## src/rtl/trace_capture_unit_pkg.sv

```systemverilog
// rtl/trace_capture_unit_pkg.sv - shared types and constants for the trace capture unit
package trace_pkg;

  localparam int XLEN_DEF       = 32;
  localparam int DEPTH_DEF      = 16;
  localparam int MAX_CYCLES_DEF = 30;
  localparam int CYCW_DEF       = $clog2(MAX_CYCLES_DEF + 1);

  localparam logic MODE_ALL = 1'b0;
  localparam logic MODE_WB  = 1'b1;

  typedef enum logic [1:0] {
    IDLE  = 2'd0,
    RUN   = 2'd1,
    DRAIN = 2'd2,
    DONE  = 2'd3
  } state_t;

  typedef struct packed {
    logic [CYCW_DEF-1:0] cycle;
    logic [XLEN_DEF-1:0] pc;
    logic [4:0]          rd;
    logic [XLEN_DEF-1:0] data;
  } trace_entry_t;

endpackage

```

## src/rtl/trace_capture_unit_if.sv

```systemverilog
// rtl/trace_capture_unit_if.sv - trace drain stream between the tracer and its consumer
interface trace_capture_unit_if #(
  parameter int XLEN = 32,
  parameter int CYCW = 5
);
  logic            trace_valid_o;
  logic            trace_ready_i;
  logic [CYCW-1:0] trace_cycle_o;
  logic [XLEN-1:0] trace_pc_o;
  logic [4:0]      trace_rd_o;
  logic [XLEN-1:0] trace_data_o;

  modport master (
    output trace_valid_o, trace_cycle_o, trace_pc_o, trace_rd_o, trace_data_o,
    input  trace_ready_i
  );

  modport slave (
    input  trace_valid_o, trace_cycle_o, trace_pc_o, trace_rd_o, trace_data_o,
    output trace_ready_i
  );
endinterface

```

## src/rtl/trace_capture_unit_fifo.sv

```systemverilog
// rtl/trace_capture_unit_fifo.sv - synchronous FIFO with wrap-around pointers and occupancy count
module trace_fifo #(
  parameter int WIDTH = 8,
  parameter int DEPTH = 16
) (
  input  logic                       clk_i,
  input  logic                       rst_i,
  input  logic                       push_i,
  input  logic [WIDTH-1:0]           wdata_i,
  input  logic                       pop_i,
  output logic [WIDTH-1:0]           rdata_o,
  output logic                       full_o,
  output logic                       empty_o,
  output logic [$clog2(DEPTH):0]     count_o
);
  localparam int AW = $clog2(DEPTH);

  logic [WIDTH-1:0] mem_q [DEPTH];
  logic [AW-1:0]    wr_ptr_q, rd_ptr_q;
  logic [AW:0]      count_q;
  logic             do_push, do_pop;

  assign empty_o = (count_q == '0);
  assign full_o  = (count_q == (AW+1)'(DEPTH));
  assign count_o = count_q;
  assign do_pop  = pop_i && !empty_o;
  // A pop frees the slot the push needs, so a full FIFO still accepts on a pop cycle.
  assign do_push = push_i && (!full_o || do_pop);
  assign rdata_o = empty_o ? '0 : mem_q[rd_ptr_q];

  always_ff @(posedge clk_i) begin
    if (do_push) mem_q[wr_ptr_q] <= wdata_i;
  end

  always_ff @(posedge clk_i or posedge rst_i) begin
    if (rst_i) begin
      wr_ptr_q <= '0;
      rd_ptr_q <= '0;
      count_q  <= '0;
    end else begin
      if (do_push) wr_ptr_q <= wr_ptr_q + 1'b1;
      if (do_pop)  rd_ptr_q <= rd_ptr_q + 1'b1;
      case ({do_push, do_pop})
        2'b10:   count_q <= count_q + 1'b1;
        2'b01:   count_q <= count_q - 1'b1;
        default: count_q <= count_q;
      endcase
    end
  end
endmodule

```

## src/rtl/trace_capture_unit.sv

```systemverilog
// rtl/trace_capture_unit.sv - cycle-windowed PC/writeback tracer with overflow accounting
module trace_capture_unit
  import trace_pkg::*;
#(
  parameter int XLEN       = 32,
  parameter int DEPTH      = 16,
  parameter int MAX_CYCLES = 30,
  parameter int CYCW       = $clog2(MAX_CYCLES + 1)
) (
  input  logic                 clk_i,
  input  logic                 rst_i,
  input  logic                 start_i,
  input  logic                 mode_i,
  input  logic [XLEN-1:0]      pc_i,
  input  logic                 rd_we_i,
  input  logic [4:0]           rd_addr_i,
  input  logic [XLEN-1:0]      rd_data_i,
  trace_capture_unit_if.master trc,
  output logic                 busy_o,
  output logic                 done_o,
  output logic                 overflow_o,
  output logic [CYCW-1:0]      dropped_o
);
  typedef struct packed {
    logic [CYCW-1:0] cycle;
    logic [XLEN-1:0] pc;
    logic [4:0]      rd;
    logic [XLEN-1:0] data;
  } entry_t;

  state_t          state_q;
  logic            mode_q, busy_q, done_q, overflow_q;
  logic [CYCW-1:0] cyc_q, dropped_q;

  entry_t              wentry, hentry;
  logic                wb_hit, push_req, pop, full, empty, drop, last_pop;
  logic [$clog2(DEPTH):0] count;

  assign wb_hit   = rd_we_i && (rd_addr_i != 5'd0);
  assign push_req = (state_q == RUN) && ((mode_q == MODE_ALL) || wb_hit);
  assign pop      = !empty && trc.trace_ready_i;
  assign drop     = push_req && full && !pop;
  assign last_pop = pop && (count == ($clog2(DEPTH)+1)'(1));

  always_comb begin
    wentry       = '0;
    wentry.cycle = cyc_q;
    wentry.pc    = pc_i;
    wentry.rd    = wb_hit ? rd_addr_i : 5'd0;
    wentry.data  = wb_hit ? rd_data_i : '0;
  end

  trace_fifo #(.WIDTH($bits(entry_t)), .DEPTH(DEPTH)) u_fifo (
    .clk_i   (clk_i),
    .rst_i   (rst_i),
    .push_i  (push_req),
    .wdata_i (wentry),
    .pop_i   (pop),
    .rdata_o (hentry),
    .full_o  (full),
    .empty_o (empty),
    .count_o (count)
  );

  assign trc.trace_valid_o = !empty;
  assign trc.trace_cycle_o = hentry.cycle;
  assign trc.trace_pc_o    = hentry.pc;
  assign trc.trace_rd_o    = hentry.rd;
  assign trc.trace_data_o  = hentry.data;

  assign busy_o     = busy_q;
  assign done_o     = done_q;
  assign overflow_o = overflow_q;
  assign dropped_o  = dropped_q;

  always_ff @(posedge clk_i or posedge rst_i) begin
    if (rst_i) begin
      state_q    <= IDLE;
      mode_q     <= MODE_ALL;
      cyc_q      <= '0;
      busy_q     <= 1'b0;
      done_q     <= 1'b0;
      overflow_q <= 1'b0;
      dropped_q  <= '0;
    end else begin
      if (drop) begin
        overflow_q <= 1'b1;
        if (dropped_q != '1) dropped_q <= dropped_q + 1'b1;
      end
      case (state_q)
        IDLE, DONE: begin
          if (start_i) begin
            state_q    <= RUN;
            mode_q     <= mode_i;
            cyc_q      <= '0;
            overflow_q <= 1'b0;
            dropped_q  <= '0;
            busy_q     <= 1'b1;
            done_q     <= 1'b0;
          end
        end
        RUN: begin
          if (cyc_q == CYCW'(MAX_CYCLES - 1)) begin
            state_q <= DRAIN;
          end else begin
            cyc_q <= cyc_q + 1'b1;
          end
        end
        DRAIN: begin
          if (empty || last_pop) begin
            state_q <= DONE;
            busy_q  <= 1'b0;
            done_q  <= 1'b1;
          end
        end
        default: state_q <= IDLE;
      endcase
    end
  end
endmodule

```

## src/flat_wrapper.sv

```systemverilog
// flat-port wrapper written by rule: the top's interface ports become plain ports
module trace_capture_unit_flat import trace_pkg::*;
#(
  parameter int XLEN       = 32,
  parameter int DEPTH      = 16,
  parameter int MAX_CYCLES = 30,
  parameter int CYCW       = $clog2(MAX_CYCLES + 1)
)
  (clk_i, rst_i, start_i, mode_i, pc_i, rd_we_i, rd_addr_i, rd_data_i, busy_o, done_o, overflow_o, dropped_o, trc_trace_valid_o, trc_trace_cycle_o, trc_trace_pc_o, trc_trace_rd_o, trc_trace_data_o, trc_trace_ready_i);
  trace_capture_unit_if #(.XLEN(XLEN), .CYCW(CYCW)) trc_i ();
  input  logic clk_i;
  input  logic rst_i;
  input  logic start_i;
  input  logic mode_i;
  input  logic [XLEN-1:0] pc_i;
  input  logic rd_we_i;
  input  logic [4:0] rd_addr_i;
  input  logic [XLEN-1:0] rd_data_i;
  output logic busy_o;
  output logic done_o;
  output logic overflow_o;
  output logic [CYCW-1:0] dropped_o;
  output wire logic [$bits(trc_i.trace_valid_o)-1:0] trc_trace_valid_o;
  output wire logic [$bits(trc_i.trace_cycle_o)-1:0] trc_trace_cycle_o;
  output wire logic [$bits(trc_i.trace_pc_o)-1:0] trc_trace_pc_o;
  output wire logic [$bits(trc_i.trace_rd_o)-1:0] trc_trace_rd_o;
  output wire logic [$bits(trc_i.trace_data_o)-1:0] trc_trace_data_o;
  input wire logic [$bits(trc_i.trace_ready_i)-1:0] trc_trace_ready_i;
  assign trc_trace_valid_o = trc_i.trace_valid_o;
  assign trc_trace_cycle_o = trc_i.trace_cycle_o;
  assign trc_trace_pc_o = trc_i.trace_pc_o;
  assign trc_trace_rd_o = trc_i.trace_rd_o;
  assign trc_trace_data_o = trc_i.trace_data_o;
  assign trc_i.trace_ready_i = trc_trace_ready_i;
  trace_capture_unit #(.XLEN(XLEN), .DEPTH(DEPTH), .MAX_CYCLES(MAX_CYCLES), .CYCW(CYCW)) u_core (.clk_i(clk_i), .rst_i(rst_i), .start_i(start_i), .mode_i(mode_i), .pc_i(pc_i), .rd_we_i(rd_we_i), .rd_addr_i(rd_addr_i), .rd_data_i(rd_data_i), .trc(trc_i), .busy_o(busy_o), .done_o(done_o), .overflow_o(overflow_o), .dropped_o(dropped_o));
endmodule
```

## config.mk

```make
export PLATFORM = asap7
export DESIGN_NAME = trace_capture_unit_flat
export DESIGN_NICKNAME = d
export VERILOG_FILES = /design/src/rtl/trace_capture_unit_pkg.sv /design/src/rtl/trace_capture_unit_if.sv /design/src/rtl/trace_capture_unit_fifo.sv /design/src/rtl/trace_capture_unit.sv /design/src/flat_wrapper.sv
export SDC_FILE = /design/constraint.sdc
export NUM_CORES = 1
export LEC_CHECK = 0
export BUFFER_PORTS_ARGS = -buffer_cell BUFx4_ASAP7_75t_R
export CAP_MARGIN = 10
export CORE_UTILIZATION = 55
export CORNER = TC
export CTS_CLUSTER_DIAMETER = 40
export DETAILED_ROUTE_END_ITERATION = 8
export HOLD_SLACK_MARGIN = 2.0
export PLACE_DENSITY = 0.82
export SYNTH_ARGS = -nofsm -noshare
export SYNTH_HDL_FRONTEND = slang
export SYNTH_SLANG_ARGS = --single-unit
```

## constraint.sdc

```tcl
# times in ps, capacitances in fF
create_clock -name clk_i -period 365 [get_ports clk_i]
set_input_delay 109.5 -clock clk_i [delete_from_list [all_inputs] [get_ports clk_i]]
set_output_delay 109.5 -clock clk_i [all_outputs]
set_load 5 [all_outputs]
```

Yosys cells after proc, flatten, opt, wreduce, memory -nomap -nowiden
Memories as Yosys holds them, arrays and structs flattened.
Index checks and enable logic that the tools add are counted.
W data, S select, Z words.
{"block": "word_totals", "n_memories": 1, "inputBits": 75, "out_inout_bits": 83, "ff_bits": 29, "mem_bits_rw": 1184, "wordCells": 82}
{"block": "classes", "reduce_logical": 25, "n_addsub": 6, "n_mux": 26, "bitwise_logic": 1, "n_eq_ne": 13}
{"name": "u_core.u_fifo.mem_q", "words": 16, "word_bits": 74, "rd": 1, "rd_ports_with_merged_regs": 0, "wr": 1, "line": "trace_capture_unit_fifo.sv:18", "source": "logic [WIDTH-1:0] mem_q [DEPTH];"}
{"op": "$mux W74", "count": 1}
{"op": "$mux W5", "count": 7}
{"op": "$mux W32", "count": 1}
{"op": "$pmux W5 S2", "count": 2}
{"op": "$add A5 B1 Y5 const B", "count": 3}
{"op": "$eq A5 B5 Y1 const B", "count": 2}
{"op": "$mux W1", "count": 9}
{"op": "$reduce_and A3 Y1", "count": 3}
{"op": "$add A4 B1 Y4 const B", "count": 2}
{"op": "$logic_and A1 B1 Y1", "count": 8}
{"op": "$eq A2 B2 Y1 const B", "count": 3}
{"op": "$mux W2", "count": 3}
{"op": "$ne A2 B2 Y1 const B", "count": 3}
{"op": "$pmux W2 S3", "count": 1}
{"op": "$reduce_bool A2 Y1", "count": 3}
{"op": "$eq A5 B1 Y1 const B", "count": 1}
{"op": "$logic_not A5 Y1", "count": 1}
{"op": "$ne A5 B5 Y1 const B", "count": 1}
{"op": "$reduce_bool A5 Y1", "count": 1}
{"op": "$sub A5 B1 Y5 const B", "count": 1}
{"op": "$eq A2 B1 Y1 const B", "count": 2}
{"op": "$pmux W1 S2", "count": 2}
{"op": "$logic_not A1 Y1", "count": 3}
{"op": "$logic_or A1 B1 Y1", "count": 3}
{"op": "other kinds (5)", "count": 5}

Longest topological paths before layout
{"block": "logic_depth", "word_depth": 9, "ltp_mapped": 9, "depth_no_buf": 5}

By module
From an unflattened synthesis, not the netlist that was laid out.
{"block": "hier_totals", "cells_unflattened": 5912, "area_unflattened_um2": 783.077}
{"module": "trace_fifo", "n_inst": 1, "seq_area_each_um2": 350.182, "cells_per_inst": 5767, "area_each_um2": 765.946}
{"module": "trace_capture_unit", "n_inst": 1, "seq_area_each_um2": 6.065, "cells_per_inst": 145, "area_each_um2": 17.132}

Least setup slack after synthesis
OpenSTA, ideal clock, no wires.
{"block": "synth_timing", "path_type": "register to output", "start": "reg u_core.u_fifo.rd_ptr_q[0]", "end": "out trc_trace_pc_o[0]", "n_path_buf": 4, "t_required_ps": 255.5, "path_slack_ps": -25.9, "t_arrival_ps": 281.4, "stages_incl_launch_ff": 8, "cell_sequence": "DFFASRHQNx1 > BUFx2 > BUFx2 > BUFx2 > BUFx2 > OA211x2 > OA33x2 > AND3x1"}
{"block": "synth_via", "elab_chain_len": 2}
{"item": "start, declared", "line": "trace_capture_unit_fifo.sv:19", "source": "logic [AW-1:0] wr_ptr_q, rd_ptr_q;"}
{"item": "start signal, assigned", "line": "trace_capture_unit_fifo.sv:42", "source": "if (do_pop) rd_ptr_q <= rd_ptr_q + 1'b1;"}
{"item": "$mem_v2 Z16 W74"}
{"item": "$mux W74", "line": "trace_capture_unit_fifo.sv:29", "source": "assign rdata_o = empty_o ? '0 : mem_q[rd_ptr_q];"}
{"item": "end, declared", "line": "flat_wrapper.sv:25", "source": "output wire logic [$bits(trc_i.trace_pc_o)-1:0] trc_trace_pc_o;"}
Every way passes these cells.

Worst setup path after layout
{"block": "layout_timing", "start": "reg u_core.u_fifo.rd_ptr_q[0]", "end": "out trc_trace_pc_o[8]"}
Same word-level chain as after synthesis.

==> metrics.txt <==
CTS root buf BUFx8; Max rail drop VDD 14200 uV; Worst-Skew Late Latency 115 ps; core region area 1480 um^2; library cells used by synthesis 37; wire per inst between 2 and 3 um; class of the worst hold path input pin to register; Final min period about 540 ps; Sw Ratio 34.9%; CP Max Fanout 20; Max Freq between 1.5 and 2 GHz; max_cap viols 0; complex-gate fraction of the synthesized area 26.3%; die area around 1600 um^2; std cell rows 142; M2 usage 32.2%; Die Ht 40.6 um; Final Hold Fails 0; TritonCTS sink count 1213; worst relative slew slack 48.8%; CP bufs+invs 4; H-tree depth 2; most frequent cells in the layout DFFHQNx1 (1184), AO21x1 (1038), NOR2x1 (700); final clock skew about 12 ps; remaining antenna violation count 0; critical path required time approximately 260 ps; gr ovfl total 0; DR vias 57571; synthesized-area fraction occupied by adder cells 0%; M4 Use GR 2.74%; crit share post-route 148%; status finished, violations left; Setup-failing EPs final 79; # DRC 0; I/O pin count 158; slowest cell on the critical path DFFASRHQNx1; Synth Instances 6410; CP arrival 429 ps; XOR/XNOR Fraction of Synth Area 0.196%; Design Area, Final 886 um^2; Num CTS Buffers 61; power per cell area 27200 nW/um^2; DP Cell Count 6736; sequential fraction of the synthesis area 43.6%; Worst-Margin Slew 164 ps; fin nets 6570; largest net degree at the start of global routing 66; area added between synthesis and finish 8.31%; # port buffers between 150 and 200; Seq pwr share between 30% and 40%; critical path launch point type register; Syn Area/Cell 0.128 um^2; pre-CTS setup slack -57.5 ps; CTS max path bufs 3; failing checks setup timing; worst setup path category register to output port; delay-heaviest family, CP buffers and inverters; drt via density approximately 8.3; number of diodes 0; first-pass GRT wire length 28300 um; largest stage delay on the critical path between 60 and 70 ps; non-filler cells, final between 6000 and 7000; Placer Congestion 0.578; RSZ-0062 raised after global routing true; Starting Density 55.4%; GR peak layer M2; Int Pwr 0.0157 W; Yosys warnings 1; mapped cell area 818 um^2; crit-path cells BUFx6f, BUFx3, BUFx12f, NAND2x1, OA211x2, OA33x2, AND3x2, BUFx4; vias in the first global route 50930; Clock Pin Slew Worst Setup and Hold Paths 21 ps; DR pass1 iterations 5; placed cell areas 843 um^2; M3 usage 27.8%; initial detailed-routing violation count 1553; register bit total from synthesis ~1200; post-synthesis simple-gate area fraction about a fifth; clock power share 12.0%; largest family of logic cells by synthesized area compound AO/OA/AOI/OAI gates; sw power around 0.0084 W; CTS tree done; commonest non-fill, non-tap cell in the layout DFFHQNx1; ys async rst share 2.39%; WL final between 15000 and 20000 um; Final Worst Setup Slack -174 ps; crit end category output port; Die Wd 40.6 um; share of layout cells above drive strength 1 33.0%; Comb power frac 51.1%; GRT Overall Usage 13.2%; ys flop type DFFHQNx1; # hold bufs at CTS 0; Slew Viols, Final 0; Static Leakage between 700 and 800 nW; post-detail-place hpwl 11500 um
## area by class of cell
class	instances	area (um^2)
well taps	356	10.4
repair buffers	593	79.0
repair inverters	1	0.0875
multi-input cells	3945	382
inverters	651	28.6
flip-flops and latches	1213	356
fillers	6722	591
clock buffers	93	25.3
tie cells	29	1.27
clock inverters	16	2.32
## power groups by stage
stage / logic, W / clock network, W / registers [W]
after floorplan: 0.00971 / 0 / 0.00894
after global placement: 0.0115 / 0 / 0.00903
after detailed placement: 0.0116 / 0 / 0.00906
after CTS: 0.0122 / 0.00287 / 0.00891
after global routing: 0.0128 / 0.00298 / 0.00900
final: 0.0123 / 0.00288 / 0.00891
## layer usage
layer,wire [um],share of wire [%],up-vias
M7,0,0,-
M6,2,0.011,0
M5,288,1.5,6
M4,2680,14,295
M3,9310,50,4280
M2,6510,35,31481
M1,-,-,21509
## final timing paths
kind                       cells past startpoint                               endpoint  slack, ps                                   from
hold reg to reg                                1  u_core.u_fifo.mem_q[15][72]$_DFFE_PP_         53  u_core.u_fifo.mem_q[15][72]$_DFFE_PP_
hold / removal                                 2              u_core.mode_q$_DFFE_PP0P_         24                                 mode_i
min in group asynchronous                      3          u_core.dropped_o[1]$_DFF_PP0_         29                                  rst_i
setup reg to reg                               8   u_core.u_fifo.mem_q[4][51]$_DFFE_PP_         -4   u_core.u_fifo.count_o[2]$_DFFE_PP0P_
max in group asynchronous                      3  u_core.u_fifo.rd_ptr_q[1]$_DFFE_PP0P_        288                                  rst_i
setup / recovery                               8                      trc_trace_pc_o[8]       -174  u_core.u_fifo.rd_ptr_q[0]$_DFFE_PP0P_
## stage by stage
| stage | hold slack, ps | util, % | TNS, ps | power, W |
|---|---|---|---|---|
| 2_1_floorplan | 51.5 | - | -59.7 | 0.0186 |
| 3_3_place_gp | 53.0 | 57.1 | -48659 | 0.0205 |
| 3_5_place_dp | 53.3 | 57.1 | -49273 | 0.0206 |
| 4_1_cts | 14.6 | 59.8 | -12490 | 0.0240 |
| 5_1_grt | 14.1 | 60.0 | -13272 | 0.0248 |
| 6_report | 23.8 | 60.0 | -12279 | 0.0241 |
## state kept, by name, indices dropped and copies added, names as in the netlist
register / flops
u_core.u_fifo.mem_q: 1184
u_core.cyc_q: 5
u_core.dropped_o: 5
u_core.u_fifo.count_o: 5
u_core.u_fifo.rd_ptr_q: 4
u_core.u_fifo.wr_ptr_q: 4
u_core.state_q: 2
u_core.busy_o: 1
u_core.done_o: 1
u_core.mode_q: 1
u_core.overflow_o: 1
## synth_stat cells, types with 80 or more instances
cell type / n / share of area, %
OA211x2: 596 / 8.5
AND3x1: 119 / 1.3
OA21x2: 210 / 2.6
AND2x2: 302 / 3.2
OA33x2: 148 / 2.6
NOR2x1: 701 / 7.5
DFFHQNx1: 1184 / 42
NAND2x1: 666 / 7.1
INVx1: 650 / 3.5
AO21x2: 80 / 1.0
BUFx2: 444 / 4.0
AO21x1: 1038 / 11
## kinds of logic (layout without fill, tap and decap cells)
family | Yosys count | count (layout)
flip-flops | 1213 | 1213
AO/OA/AOI/OAI | 2100 | 2100
buffers and inverters | 1251 | 1354
XOR/XNOR | 10 | 10
other | 1 | 29
AND/OR/NAND/NOR | 1835 | 1835
## timing repair
item | in CTS | in global routing
pin swaps | 16 | 10
resized for setup | 156 | 32
cloned | 31 | 5
endpoints found under the setup margin | 79 | 149
setup buffers | 16 | 1
Note: power is estimated with default switching activity, not from simulation.
